==> config.mk <==
export PLATFORM = ihp-sg13g2
export DESIGN_NAME = cp0_regfile
export DESIGN_NICKNAME = d
export VERILOG_FILES = /design/src/rtl/cp0_regfile.sv
export SDC_FILE = /design/constraint.sdc
export NUM_CORES = 1
export LEC_CHECK = 0
export BUFFER_PORTS_ARGS = -buffer_cell sg13g2_buf_2
export CORE_ASPECT_RATIO = 0.9
export CORE_MARGIN = 20
export CORE_UTILIZATION = 30
export CTS_BUF_LIST = sg13g2_buf_2 sg13g2_buf_4 sg13g2_buf_8
export DETAILED_ROUTE_END_ITERATION = 8
export PLACE_DENSITY = 0.52
export SLEW_MARGIN = 25
export SYNTH_ARGS = -nofsm -noshare
export SYNTH_HDL_FRONTEND = slang
export SYNTH_SLANG_ARGS = --single-unit
==> constraint.sdc <==
create_clock -name clk -period 1.61 [get_ports clk]
set_input_delay 0.161 -clock clk [delete_from_list [all_inputs] [get_ports clk]]
set_output_delay 0.161 -clock clk [all_outputs]
set_load 0.01 [all_outputs]
==> src/rtl/cp0_regfile.sv <==
// CP0 register file: Count/Compare timer, Status, Cause, EPC and PRId with exception and ERET sequencing.
// Register updates land on the next clk edge; rdata is combinational and never stalls any producer.
module cp0_regfile #(
  parameter int                    DATA_WIDTH = 32,
  parameter logic [DATA_WIDTH-1:0] PRID       = 32'h0001_8000
) (
  input  logic                  clk,
  input  logic                  rst_n,
  input  logic                  we,
  input  logic [4:0]            waddr,
  input  logic [DATA_WIDTH-1:0] wdata,
  input  logic [4:0]            raddr,
  output logic [DATA_WIDTH-1:0] rdata,
  input  logic [5:0]            int_i,
  input  logic                  exc_valid,
  input  logic [4:0]            exc_code,
  input  logic [DATA_WIDTH-1:0] exc_pc,
  input  logic                  exc_bd,
  input  logic                  eret,
  output logic [DATA_WIDTH-1:0] status,
  output logic [DATA_WIDTH-1:0] cause,
  output logic [DATA_WIDTH-1:0] epc,
  output logic [DATA_WIDTH-1:0] count,
  output logic [DATA_WIDTH-1:0] compare,
  output logic                  timer_int
);

  localparam logic [4:0] REG_COUNT   = 5'd9;
  localparam logic [4:0] REG_COMPARE = 5'd11;
  localparam logic [4:0] REG_STATUS  = 5'd12;
  localparam logic [4:0] REG_CAUSE   = 5'd13;
  localparam logic [4:0] REG_EPC     = 5'd14;
  localparam logic [4:0] REG_PRID    = 5'd15;

  localparam logic [DATA_WIDTH-1:0] STATUS_RST = DATA_WIDTH'(32'h1000_0000);

  logic                  sw_en;
  logic                  wr_count;
  logic                  wr_compare;
  logic                  wr_status;
  logic                  wr_cause;
  logic                  wr_epc;
  logic                  exl;
  logic                  timer_hit;
  logic [DATA_WIDTH-1:0] count_nxt;
  logic [DATA_WIDTH-1:0] status_nxt;
  logic [DATA_WIDTH-1:0] cause_nxt;
  logic [DATA_WIDTH-1:0] epc_nxt;

  // Exception or ERET in the same cycle swallows the MTC0 completely.
  assign sw_en      = we & ~exc_valid & ~eret;
  assign wr_count   = sw_en & (waddr == REG_COUNT);
  assign wr_compare = sw_en & (waddr == REG_COMPARE);
  assign wr_status  = sw_en & (waddr == REG_STATUS);
  assign wr_cause   = sw_en & (waddr == REG_CAUSE);
  assign wr_epc     = sw_en & (waddr == REG_EPC);

  assign exl       = status[1];
  assign timer_hit = (count == compare) && (compare != '0);

  always_comb begin
    count_nxt = wr_count ? wdata : count + DATA_WIDTH'(1);
  end

  always_comb begin
    status_nxt = status;
    if (exc_valid) begin
      status_nxt[1] = 1'b1;
    end else if (eret) begin
      status_nxt[1] = 1'b0;
    end else if (wr_status) begin
      status_nxt = wdata;
    end
  end

  always_comb begin
    epc_nxt = epc;
    if (exc_valid) begin
      if (!exl) begin
        epc_nxt = exc_bd ? exc_pc - DATA_WIDTH'(4) : exc_pc;
      end
    end else if (wr_epc && !eret) begin
      epc_nxt = wdata;
    end
  end

  // Only IP[1:0], IV and WP are software-writable; IP[7:2] always track the pins.
  always_comb begin
    cause_nxt = cause;
    if (exc_valid) begin
      cause_nxt[6:2] = exc_code;
      if (!exl) begin
        cause_nxt[31] = exc_bd;
      end
    end else if (wr_cause) begin
      cause_nxt[9:8]   = wdata[9:8];
      cause_nxt[23:22] = wdata[23:22];
    end
    cause_nxt[15:10] = {int_i[5] | timer_int, int_i[4:0]};
  end

  always_ff @(posedge clk) begin
    if (!rst_n) begin
      count     <= '0;
      compare   <= '0;
      status    <= STATUS_RST;
      cause     <= '0;
      epc       <= '0;
      timer_int <= 1'b0;
    end else begin
      count  <= count_nxt;
      status <= status_nxt;
      cause  <= cause_nxt;
      epc    <= epc_nxt;
      if (wr_compare) begin
        compare   <= wdata;
        timer_int <= 1'b0;
      end else if (timer_hit) begin
        timer_int <= 1'b1;
      end
    end
  end

  always_comb begin
    rdata = '0;
    case (raddr)
      REG_COUNT:   rdata = count;
      REG_COMPARE: rdata = compare;
      REG_STATUS:  rdata = status;
      REG_CAUSE:   rdata = cause;
      REG_EPC:     rdata = epc;
      REG_PRID:    rdata = PRID;
      default:     rdata = '0;
    endcase
  end

endmodule

### Yosys cells after proc, flatten, opt, wreduce, memory -nomap -nowiden

Cells that the tools add are included.
Widths: inputs -> output; s select.

* input bits: 91
* flip-flop bits (word level): 145
* output and inout port bits: 193

* multiplexer cells: 9
* bitwise gates (word level): 12
* add/sub/neg operators: 2
* equality and inequality tests: 13
* reductions and logical operators: 11

Operators with widths (count)
* $pmux 32 s6: 1
* $mux 32: 5
* $eq 5x4->1 const B: 11
* $add 32x1->32 const B: 1
* $eq 32x32->1: 1
* $reduce_bool 32->1: 1
* $sub 32x3->32 const B: 1
* $and 1x1->1: 7
* $reduce_and 2->1: 3
* $not 1->1: 4
* $reduce_and 3->1: 1
* $reduce_bool 3->1: 1
* $logic_and 1x1->1: 2
* $mux 1: 2
* $mux 2: 1
* $ne 2x2->1 const B: 1
* $reduce_bool 2->1: 1
* $reduce_or 2->1: 1
* $logic_not 1->1: 1
* $or 1x1->1: 1

### Logic depth before layout (Yosys ltp)

Gate-level depths: netlist of the first run.

* word-level depth: 7
* mapped depth: 9
* gate-level depth less buffers: 6

### Least setup slack after synthesis of the first run

Ideal clock, no wire load.

* path kind: register to register
* start: register count[2]
* end: register count[26]
* data arrival time: 1318 ps
* buffers on the path: 3
* clock period less this slack: 1440 ps
* path slack: 170 ps
* cell stages (with the launch flop): 10
* data required time: 1488 ps
* library setup time: 122 ps
* cells stage by stage: dfrbpq_1 -> buf_8 -> nand4_1 -> buf_4 -> nor3_2 -> and4_1 -> buf_8 -> nand4_1 -> xor2_1 -> a21oi_2

* word-level cells in the longest chain between the ends: 2

Ends and longest elaborated chain
* start: declaration: line 23 `output logic [DATA_WIDTH-1:0] count,`
* start signal: assignment: line 111 `count <= count_nxt;`
* $add 32x1->32: line 62 `count_nxt = wr_count ? wdata : count + DATA_WIDTH'(1);`
* $mux 32: line 62

Every way passes these cells.
A chain may end at the register's enable or synchronous reset.

### Final worst setup path of the first run

* start: register count[17]
* end: register count[29]

The elaborated chain is that of the path after synthesis.

==> results of run 1 <==
==> area by class of cell <==
class / count / area, sq um
clock buffer: 49 / 1160
clock inverter: 15 / 81.6
fill: 3416 / 31300
inverter: 37 / 201
multi-input combinational: 767 / 8100
sequential: 145 / 7100
tie: 161 / 1170
timing repair buffer: 423 / 3690
==> state kept, by name, indices dropped and copies added (netlist names) <==
signal and cells:
count 32, cause 16, status 32, compare 32, epc 32, timer_int 1
==> cell usage in the layout, fill, tap and decap left out <==
cell type,netlist,routed
and2_1,35,35
nor2b_1,14,14
and4_1,4,4
nand4_1,15,15
a21o_1,4,4
buf_4,3,1
nor4_1,24,24
dlygate4sd3_1,0,5
tielo,1,16
nand3b_1,3,3
and3_1,4,4
buf_1,86,127
nand3_1,17,17
a21oi_1,97,97
dfrbpq_1,145,145
inv_1,37,52
nand2b_1,42,42
nor3_2,1,2
a21oi_2,1,1
mux2_1,68,68
nor4_2,3,3
tiehi,1,145
nor2_1,67,67
a22oi_1,32,32
buf_8,4,52
buf_2,15,287
xnor2_1,31,31
nand2_1,119,119
a221oi_1,22,22
or4_1,1,1
o21ai_1,76,76
nor3_1,20,19
or3_1,5,5
xor2_1,56,56
or2_1,6,6
==> metrics by stage <==
stage / util, % / TNS, ns / area, sq um / setup WS (ns) / hold slack [ns]
global route: 40.7 / 0 / 21500 / 0.0273 / 0.00912
CTS: 40.7 / 0 / 21500 / 0.116 / 0.00714
finish: 40.7 / 0 / 21500 / 0.143 / 0.0338
detailed placement: 38.2 / -0.0622 / 20200 / -0.0313 / 0.312
floorplan: - / 0 / 17500 / 0.170 / 0.252
global placement: 38.2 / 0 / 20200 / 0.0142 / 0.303
==> power by group <==
| group | internal (mW) | switching (mW) |
|---|---|---|
| combinational | 0.256 | 0.406 |
| clock | 2.25 | 1.26 |
| sequential | 4.98 | 0.0593 |
==> metal layers <==
layer,up-vias,share of wire [%]
Metal5,-,0.10
Metal4,5,1.8
Metal3,141,50
Metal2,4041,48
Metal1,4639,-
==> cells by family (layout without fill, tap and decap cells) <==
| kind of cell | after synthesis | after routing |
|---|---|---|
| multiplexers | 68 | 68 |
| buffers and inverters | 145 | 524 |
| AO/OA/AOI/OAI | 232 | 232 |
| flip-flops | 145 | 145 |
| other | 2 | 161 |
| AND/OR/NAND/NOR | 380 | 380 |
| XOR/XNOR | 87 | 87 |
==> repair_timing <==
| item | in CTS | in global routing |
|---|---|---|
| gates resized for setup | 0 | 1 |
| setup endpoints to repair | 0 | 2 |
| endpoints found under the hold margin | 5 | 0 |
| setup buffers | 0 | 0 |
| hold buffers | 5 | 0 |
==> how the worst max path moves through the flow <==
| stage | from | end | slack, ns | cells past startpoint |
|---|---|---|---|---|
| after detailed placement | exc_pc[8] | epc[30]$_SDFFE_PN0P_ | -0.03 | 7 |
| after CTS | raddr[0] | rdata[2] | 0.12 | 8 |
| after global routing | count[17]$_SDFF_PN0_ | count[29]$_SDFF_PN0_ | 0.03 | 7 |
| final | count[17]$_SDFF_PN0_ | count[29]$_SDFF_PN0_ | 0.14 | 7 |
| after global placement | exc_pc[8] | epc[28]$_SDFFE_PN0P_ | 0.01 | 7 |
| after floorplan | count[2]$_SDFF_PN0_ | count[26]$_SDFF_PN0_ | 0.17 | 9 |
==> worst min-delay path, cell delays in order <==
cell	delay, ns
buf_2	0.06
nand2_1	0.03
a21oi_1	0.05
==> implementation parameters, run 1 <==
Parameter                              Value

Status
  Outcome ... complete, but fails checks
  Failing checks ... max-fanout violations

Die
  Number of I/O pins ... 284
  Die extent in y ... 261 um
  Starting utilization of the core area ... 30.9%
  Placement row count ... 57
  Number of tapcells ... 0
  Area enclosed by the die boundary ... 74700 sq um
  Core box area ... 52800 sq um
  Chip Width ... 286 um

Power and ir drop
  Largest voltage drop on the vdd net ... 7190 uV
  Total leakage power ... 2050 nW
  Total power ... 9.21 mW
  Cell Pwr Density ... 428 nW/um^2

Critical path
  Worst Reg2Reg Path Length in Cells ... 7
  Crit path required time ... 1.79 ns
  Critical-path cell list ... nand3_1 -> nor3_1 -> nand4_1 -> buf_1 -> nor2_1 -> xnor2_1 -> a21oi_1
  Startpoint-to-endpoint class of the critical path ... flop to flop
  CP peak stage delay ... 0.26 ns
  Critical path launch point type ... flop
  Worst R2R End ... count[29]$_SDFF_PN0_
  Endpoint kind of the worst setup timing path ... flop
  Slowest-stage cell, CP ... dfrbpq_1
  Critical R2R Launch ... count[17]$_SDFF_PN0_
  Buffers and inverters on the worst path ... 1
  Crit-path leading delay family ... simple AND/OR/NAND/NOR gates
  Maximum net fanout on the critical path ... 6
  Endpoint arrival time on the critical path ... 1.65 ns
  Reg-to-reg slack, setup ... 0.14 ns

Drt
  Antenna-violating nets left ... 0
  Metal2 Wirelength ... 27000 um
  Via-per-instance ratio ... 5.53
  DRC viols ... 0
  DR pass1 iterations ... 5
  Vias after detailed routing ... 8826
  Wirelength per Cell ... 35.0 um
  Routed wire length ... 55900 um
  Number of DRC markers in iteration 0 ... 465
  Length of routed Metal3 wiring ... 27800 um
  Metal4 wirelength from detailed routing ... 981 um

Final layout
  Syn-to-layout area delta ... 31.8%
  Nets ... 1675
  Total inserted antenna cells ... 0
  Cell Count, Final, Fillers Out ... 1597
  Layout cell share with drive strength beyond 1 ... 21.7%

STA
  Final setup viols ... 0
  Min Tclk post-route ... 1.47 ns
  Number of max-fanout violations in the final report ... 1
  Worst slew margin ... 84.1%
  Fin crit share ... 91.1%
  Final Hold Violating Endpoints ... 0
  Max frequency ... 682 MHz
  Count of final max-slew check failures ... 0
  Worst slew pin tran ... 0.398 ns
  Clock Skew ... 0.00557 ns
  RSZ-0062 raised after global routing ... no

Yosys
  Most used flip-flop cell after synthesis ... dfrbpq_1
  Number of different library cells in the post-synthesis netlist ... 34
  Post-synth top cells ... dfrbpq_1, nand2_1, a21oi_1
  Most frequent cell after synthesis ... dfrbpq_1
  Library cell occupying the most area in the post-synthesis netlist ... dfrbpq_1
  Area fraction of the dominant cell type after synthesis ... 43.5%
  Seq cells post-synth ... 145
  Simple logic cell fraction of the synthesized area ... 20.2%
  Yosys warning count ... 1
  Mux cell area share after synthesis ... 7.56%
  Compound-cell area share of the yosys netlist ... 14.1%
  Sequential area share after synthesis ... 43.5%
  Netlist area before placement ... 16300 sq um
  Synthesized-area fraction occupied by xor and xnor cells ... 7.74%
  Combinational family with the most area after synthesis ... simple AND/OR/NAND/NOR gates
  Syn Inst Count ... 1059
  Average size of a mapped cell ... 15.4 sq um
  Area contributors post-synth ... dfrbpq_1, mux2_1, a21oi_1

Global routing
  Global-route wire length before repair ... 77700 um
  Number of global-route vias before repair ... 9270
  Metal2 Track Usage GR ... 21.2%
  Global route hottest layer ... Metal2
  Remaining global-route overflow ... 0
  GRT Total Usage ... 9.63%
  Routing usage on Metal4 ... 0%
  Metal3 capacity usage during global routing ... 17.6%
  Largest net degree at the start of global routing ... 17
  Initial antenna violation count ... 0

Clock tree
  Number of H-tree levels ... 5
  Max clock buf depth ... 3
  Number of clock sinks ... 145
  TritonCTS clock tree ... done
  Cts bufs inserted ... 49
  Clock root buffer master ... buf_8
  Clock slew seen by the registers of the worst setup and hold paths ... 0.03 ns
  Clock latency on the worst-skew pair ... 0.31 ns

Placed design
  Dpl hpwl ... 47000 um
  Routability congestion estimate ... 0.562
  Number of buffers added on ports ... 267
  Placed cell count ... 1528

Hold path
  Endpoint of the worst hold path ... cause[2]$_SDFFE_PN0P_
  Min-Delay Startpoint ... exc_code[0]
  Number of stages on the worst hold path ... 3
  Worst hold path class ... primary input to flop

Flow run
  Number of max-cap violations ... 0
Power figures use the tool's default switching activity.
==> run 2, diff against run 1 <==
==> constraint.sdc (replaced) <==
create_clock -name clk -period 1.6 [get_ports clk]
set_input_delay 0.16 -clock clk [delete_from_list [all_inputs] [get_ports clk]]
set_output_delay 0.16 -clock clk [all_outputs]
set_load 0.01 [all_outputs]
==> implementation parameters, run 2 (synthesized netlist as in run 1, its figures left out) <==
Parameter                              Value

Global routing
  Number of global-route vias before repair ... 9309 (+0.42%)
  Remaining global-route overflow ... 0 (unchanged)
  Largest net degree at the start of global routing ... 17 (unchanged)
  GRT Total Usage ... 9.68% (+0.057 points)
  Global-route wire length before repair ... 78100 um (+0.48%)
  Initial antenna violation count ... 0 (unchanged)

Critical path
  Endpoint kind of the worst setup timing path ... output pin
  Reg-to-reg slack, setup ... 0.16 ns (+0.02 ns)
  Endpoint arrival time on the critical path ... 1.29 ns (-0.36 ns)
  Worst Reg2Reg Path Length in Cells ... 7 (unchanged)
  Critical path launch point type ... primary input
  Critical R2R Launch ... count[17]$_SDFF_PN0_
  Worst setup path start ... raddr[0]
  Startpoint-to-endpoint class of the critical path ... primary input to output pin
  Crit path required time ... 1.44 ns (-0.35 ns)
  Capturing instance or port of the critical path ... rdata[19]
  Worst R2R End ... count[29]$_SDFF_PN0_
  Maximum net fanout on the critical path ... 7 (+1)

STA
  Worst slew margin ... 85.9% (+1.8 points)
  Max frequency ... 691 MHz
  RSZ-0062 raised after global routing ... no
  Worst hold margin ... 0.0388 ns (+0.00508 ns)
  Number of max-fanout violations in the final report ... 1 (unchanged)
  Final setup TNS ... 0 ns (unchanged)
  Min Tclk post-route ... 1.45 ns
  Final Hold Violating Endpoints ... 0 (unchanged)
  Clock Skew ... 0.00554 ns (-0.0000236 ns)
  Count of final max-slew check failures ... 0 (unchanged)
  Final setup viols ... 0 (unchanged)
  Fin crit share ... 90.4%
  Worst slew pin tran ... 0.353 ns (-0.0450 ns)

Drt
  Via-per-instance ratio ... 5.56 (+0.63%)
  Wirelength per Cell ... 35.1 um (+0.21%)
  Antenna-violating nets left ... 0 (unchanged)
  DRC viols ... 0 (unchanged)
  Vias after detailed routing ... 8898 (+0.82%)
  Routed wire length ... 56100 um (+0.39%)
  Number of DRC markers in iteration 0 ... 402 (-14%)
  DR pass1 iterations ... 4 (-1)

Power and ir drop
  Total power ... 9.27 mW (+0.63%)
  Largest voltage drop on the vdd net ... 10600 uV (+48%)
  Cell Pwr Density ... 430 nW/um^2 (+0.40%)
  Total leakage power ... 2040 nW (-0.48%)

Placed design
  Dpl cell area ... 20200 sq um (+0.26%)
  Placed cell count ... 1531 (+0.20%)
  Routability congestion estimate ... 0.557 (-0.73%)
  Number of buffers added on ports ... 267 (unchanged)
  Dpl hpwl ... 47100 um (+0.16%)

Clock tree
  Max clock buf depth ... 3 (unchanged)
  Number of clock sinks ... 145 (unchanged)
  Clock slew seen by the registers of the worst setup and hold paths ... 0.03 ns (about the same)
  TritonCTS clock tree ... done
  Cts bufs inserted ... 49 (unchanged)
  Clock latency on the worst-skew pair ... 0.30 ns (about the same)
  Clock root buffer master ... buf_8
  Number of H-tree levels ... 5 (unchanged)

Status
  Outcome ... complete, but fails checks
  Failing checks ... max-fanout violations

Die
  Starting utilization of the core area ... 30.9% (unchanged)
  Number of I/O pins ... 284 (unchanged)
  Placement row count ... 57 (unchanged)
  Core box area ... 52800 sq um (unchanged)
  Number of tapcells ... 0 (unchanged)
  Area enclosed by the die boundary ... 74700 sq um (unchanged)
  Chip Width ... 286 um (unchanged)
  Die extent in y ... 261 um (unchanged)

Final layout
  Finished layout cell area ... 21600 sq um (+0.23%)
  Syn-to-layout area delta ... 32.1%
  Layout cell share with drive strength beyond 1 ... 21.5% (-0.17 points)
  Most common cell after layout, fill and taps aside ... buf_2
  Total inserted antenna cells ... 0 (unchanged)
  Cell Count, Final, Fillers Out ... 1600 (+0.19%)
  Nets ... 1678 (+0.18%)
  Most frequent cells in the layout ... buf_2, dfrbpq_1, tiehi

Hold path
  Worst hold path class ... primary input to flop
  Number of stages on the worst hold path ... 3 (unchanged)

Flow run
  Number of max-cap violations ... 0 (unchanged)
## run 2: how the worst min path moves through the flow
stage / slack [ns] / to / from
after floorplan: 0.25 / cause[10]$_SDFF_PN0_ / int_i[0]
after global placement: 0.31 / epc[12]$_SDFFE_PN0P_ / epc[12]$_SDFFE_PN0P_
after detailed placement: 0.31 / epc[4]$_SDFFE_PN0P_ / epc[4]$_SDFFE_PN0P_
after CTS: 0.01 / cause[3]$_SDFFE_PN0P_ / exc_code[1]
after global routing: 0.009 / cause[3]$_SDFFE_PN0P_ / exc_code[1]
final: 0.04 / cause[4]$_SDFFE_PN0P_ / exc_code[2]
## run 2: critical path: stages
cell and delay, ns:
buf_2 0.10, inv_1 0.08, nor3_1 0.26, buf_1 0.21, buf_1 0.19, a22oi_1 0.09, o21ai_1 0.06, buf_2 0.13
## run 2: power by group
group          switching [mW]  internal (mW)
clock network            1.26           2.27
logic                   0.414          0.263
registers              0.0579           5.01
## run 2: repair_timing
action | 4_1_cts | 5_1_grt
setup buffers | 0 | 0
hold buffers | 5 | 0
gates resized for setup | 0 | 2
endpoints found under the hold margin | 5 | 0
endpoints found under the setup margin | 0 | 2
## run 2: layer usage
layer	global-route usage, %	routed length [um]
Metal2	21.2	26900
Metal3	17.7	28100
Metal4	0.0859	1120
Metal5	0	33
## run 2: area by class of cell
type / instances / area [sq um]
tie cells: 161 / 1170
flip-flops and latches: 145 / 7100
clock buffers: 49 / 1160
repair buffers: 426 / 3750
inverters: 37 / 201
clock inverters: 15 / 81.6
fillers: 3431 / 31300
multi-input cells: 767 / 8100
## run 2: stage by stage
step	util (%)	worst slack [ns]
floorplan	-	0.160
global placement	38.3	0.0545
detailed placement	38.3	0.0187
CTS	40.8	0.0861
global route	40.8	0.0431
finish	40.8	0.153
==> run 3, diff against run 2 <==
--- a/config.mk
+++ b/config.mk
@@ -11,7 +11,7 @@
 export CORE_UTILIZATION = 30
 export CTS_BUF_LIST = sg13g2_buf_2 sg13g2_buf_4 sg13g2_buf_8
 export DETAILED_ROUTE_END_ITERATION = 8
-export PLACE_DENSITY = 0.52
+export PLACE_DENSITY = 0.6
 export SLEW_MARGIN = 25
 export SYNTH_ARGS = -nofsm -noshare
 export SYNTH_HDL_FRONTEND = slang
==> implementation parameters, run 3 (synthesized netlist as in run 1, its figures left out) <==
Parameter                              Value

Status
  Outcome ... complete, but fails checks
  Failing checks ... max-fanout violations

Hold path
  Worst hold path class ... primary input to flop
  Number of stages on the worst hold path ... 3 (unchanged)
  Min-Delay Startpoint ... exc_code[1]
  Endpoint of the worst hold path ... cause[3]$_SDFFE_PN0P_

Drt
  DR pass1 iterations ... 4 (unchanged)
  DRC viols ... 0 (unchanged)
  Routed wire length ... 56200 um (+0.17%)
  Antenna-violating nets left ... 0 (unchanged)
  Vias after detailed routing ... 9094 (+2.2%)
  Number of DRC markers in iteration 0 ... 597 (+49%)
  Via-per-instance ratio ... 5.72 (+2.8%)
  Wirelength per Cell ... 35.3 um (+0.80%)

STA
  Final Hold Violating Endpoints ... 0 (unchanged)
  Worst slew pin tran ... 0.373 ns (+0.0204 ns)
  RSZ-0062 raised after global routing ... no
  Final setup TNS ... 0 ns (unchanged)
  Count of final max-slew check failures ... 0 (unchanged)
  Max frequency ... 668 MHz (-3.3%)
  Fin crit share ... 93.5% (+3.1 points)
  Clock Skew ... 0.00751 ns (+0.00196 ns)
  Final setup viols ... 0 (unchanged)
  Worst slew margin ... 85.1% (-0.82 points)
  Min Tclk post-route ... 1.50 ns (+0.0493 ns)
  Number of max-fanout violations in the final report ... 1 (unchanged)

Clock tree
  Postcts setup bufs ... 0 (unchanged)
  TritonCTS clock tree ... done
  Clock root buffer master ... buf_8
  Total of cells resized after clock tree synthesis ... 0 (unchanged)
  Cts bufs inserted ... 49 (unchanged)
  Clock slew seen by the registers of the worst setup and hold paths ... 0.03 ns (about the same)
  Max clock buf depth ... 3 (unchanged)
  Number of clock sinks ... 145 (unchanged)
  Number of H-tree levels ... 5 (unchanged)
  Clock latency on the worst-skew pair ... 0.31 ns (about the same)
  Number of hold buffers added after CTS ... 5 (unchanged)

Final layout
  Core occupancy in the finished layout ... 40.8% (about the same)
  Area occupied by registers ... 7100 sq um (unchanged)
  Finished layout cell area ... 21600 sq um (about the same)
  Syn-to-layout area delta ... 32.2% (about the same)
  Total inserted antenna cells ... 0 (unchanged)
  Nets ... 1668 (-0.60%)
  Filler cell count ... 3371 (-1.7%)
  Most frequent cells in the layout ... buf_2, dfrbpq_1, tiehi
  Layout cell share with drive strength beyond 1 ... 21.9% (+0.45 points)
  Most common cell after layout, fill and taps aside ... buf_2
  Multi-input gate area in the final layout ... 8100 sq um (unchanged)

Critical path
  Critical-path cell list ... nand4_1 -> nor3_1 -> nand4_1 -> buf_1 -> nor2_1 -> xnor2_1 -> a21oi_1
  Buffers and inverters on the worst path ... 1 (-4)
  Endpoint arrival time on the critical path ... 1.68 ns (+0.39 ns)
  Endpoint kind of the worst setup timing path ... flop
  Worst Reg2Reg Path Length in Cells ... 7 (unchanged)
  Startpoint-to-endpoint class of the critical path ... flop to flop
  Worst setup path start ... count[20]$_SDFF_PN0_
  Worst R2R End ... count[28]$_SDFF_PN0_
  Slowest-stage cell, CP ... nand4_1
  Reg-to-reg slack, setup ... 0.10 ns (-0.06 ns)
  Most common cell type on the critical path ... nand4_1
  Critical path launch point type ... flop
  Crit-path leading delay family ... simple AND/OR/NAND/NOR gates
  Critical R2R Launch ... count[20]$_SDFF_PN0_
  Crit path required time ... 1.78 ns (+0.34 ns)
  CP peak stage delay ... 0.33 ns (+0.07 ns)
  Maximum net fanout on the critical path ... 6 (-1)

Die
  Number of tapcells ... 0 (unchanged)
  Starting utilization of the core area ... 30.9% (unchanged)
  Area enclosed by the die boundary ... 74700 sq um (unchanged)
  Placement row count ... 57 (unchanged)
  Core box area ... 52800 sq um (unchanged)
  Chip Width ... 286 um (unchanged)
  Die extent in y ... 261 um (unchanged)
  Number of I/O pins ... 284 (unchanged)

Placed design
  Dpl hpwl ... 47200 um (+0.36%)
  Routability congestion estimate ... 0.572 (+2.5%)
  Dpl cell area ... 20200 sq um (about the same)
  Number of buffers added on ports ... 267 (unchanged)

Global routing
  GRT Total Usage ... 9.71% (+0.023 points)
  Largest net degree at the start of global routing ... 17 (unchanged)
  Initial antenna violation count ... 0 (unchanged)
  Number of global-route vias before repair ... 9285 (-0.26%)
  Remaining global-route overflow ... 0 (unchanged)
  Global-route wire length before repair ... 78200 um (+0.16%)

Power and ir drop
  Total power ... 9.28 mW (+0.13%)
  Largest voltage drop on the vdd net ... 8520 uV (-20%)
  Total leakage power ... 2060 nW (+0.91%)
  Cell Pwr Density ... 430 nW/um^2 (about the same)

Flow run
  Number of max-cap violations ... 0 (unchanged)
## run 3: changes by cell type in the layout (fill, tap and decap cells not counted), sizes merged
| cell | delta |
|---|---|
| buf | -11 |
| dlygate4sd3 | +1 |
## run 3: how the worst max path moves through the flow
stage / end / cells past startpoint / slack [ns]
after floorplan: count[26]$_SDFF_PN0_ / 9 / 0.16
after global placement: epc[30]$_SDFFE_PN0P_ / 7 / 0.09
after detailed placement: epc[30]$_SDFFE_PN0P_ / 7 / 0.02
after CTS: count[28]$_SDFF_PN0_ / 7 / 0.15
after global routing: count[28]$_SDFF_PN0_ / 7 / 0.05
final: count[28]$_SDFF_PN0_ / 7 / 0.10
## run 3: tightest hold or removal path: cells and delay by family
kind	cells	cell delay [ns]
and+or+nand+nor	1	0.03
buffers and inverters	1	0.06
AOI/OAI and AO/OA	1	0.05
## run 3: layout make-up
class,count,share of cell area (%)
clock buffer,49,5.36
clock inverter,15,0.379
inverter,37,0.934
multi-input combinational,767,37.5
sequential,145,32.9
tie,161,5.42
timing repair buffer,416,17.4
## run 3: power by group
group | switching (mW) | internal [mW]
clock network | 1.27 | 2.27
logic | 0.414 | 0.263
registers | 0.0579 | 5.01
total | 1.74 | 7.54
## run 3: per-stage QoR
step | hold WS, ns | std cells | setup WS (ns)
final | 0.0290 | 1590 | 0.104
after global routing | 0.00671 | 1590 | 0.0526
after CTS | 0.00625 | 1589 | 0.148
after detailed placement | 0.310 | 1520 | 0.0231
after global placement | 0.302 | 1520 | 0.0872
after floorplan | 0.251 | 1218 | 0.160
## run 3: per-layer routing
layer | up-vias | GRT usage (%) | wire length, um
Metal2 | 4253 | 21.6 | 26900
Metal4 | 12 | 0.0802 | 1190
Metal1 | 4629 | - | -
Metal3 | 200 | 17.5 | 28000
Metal5 | - | 0 | 53
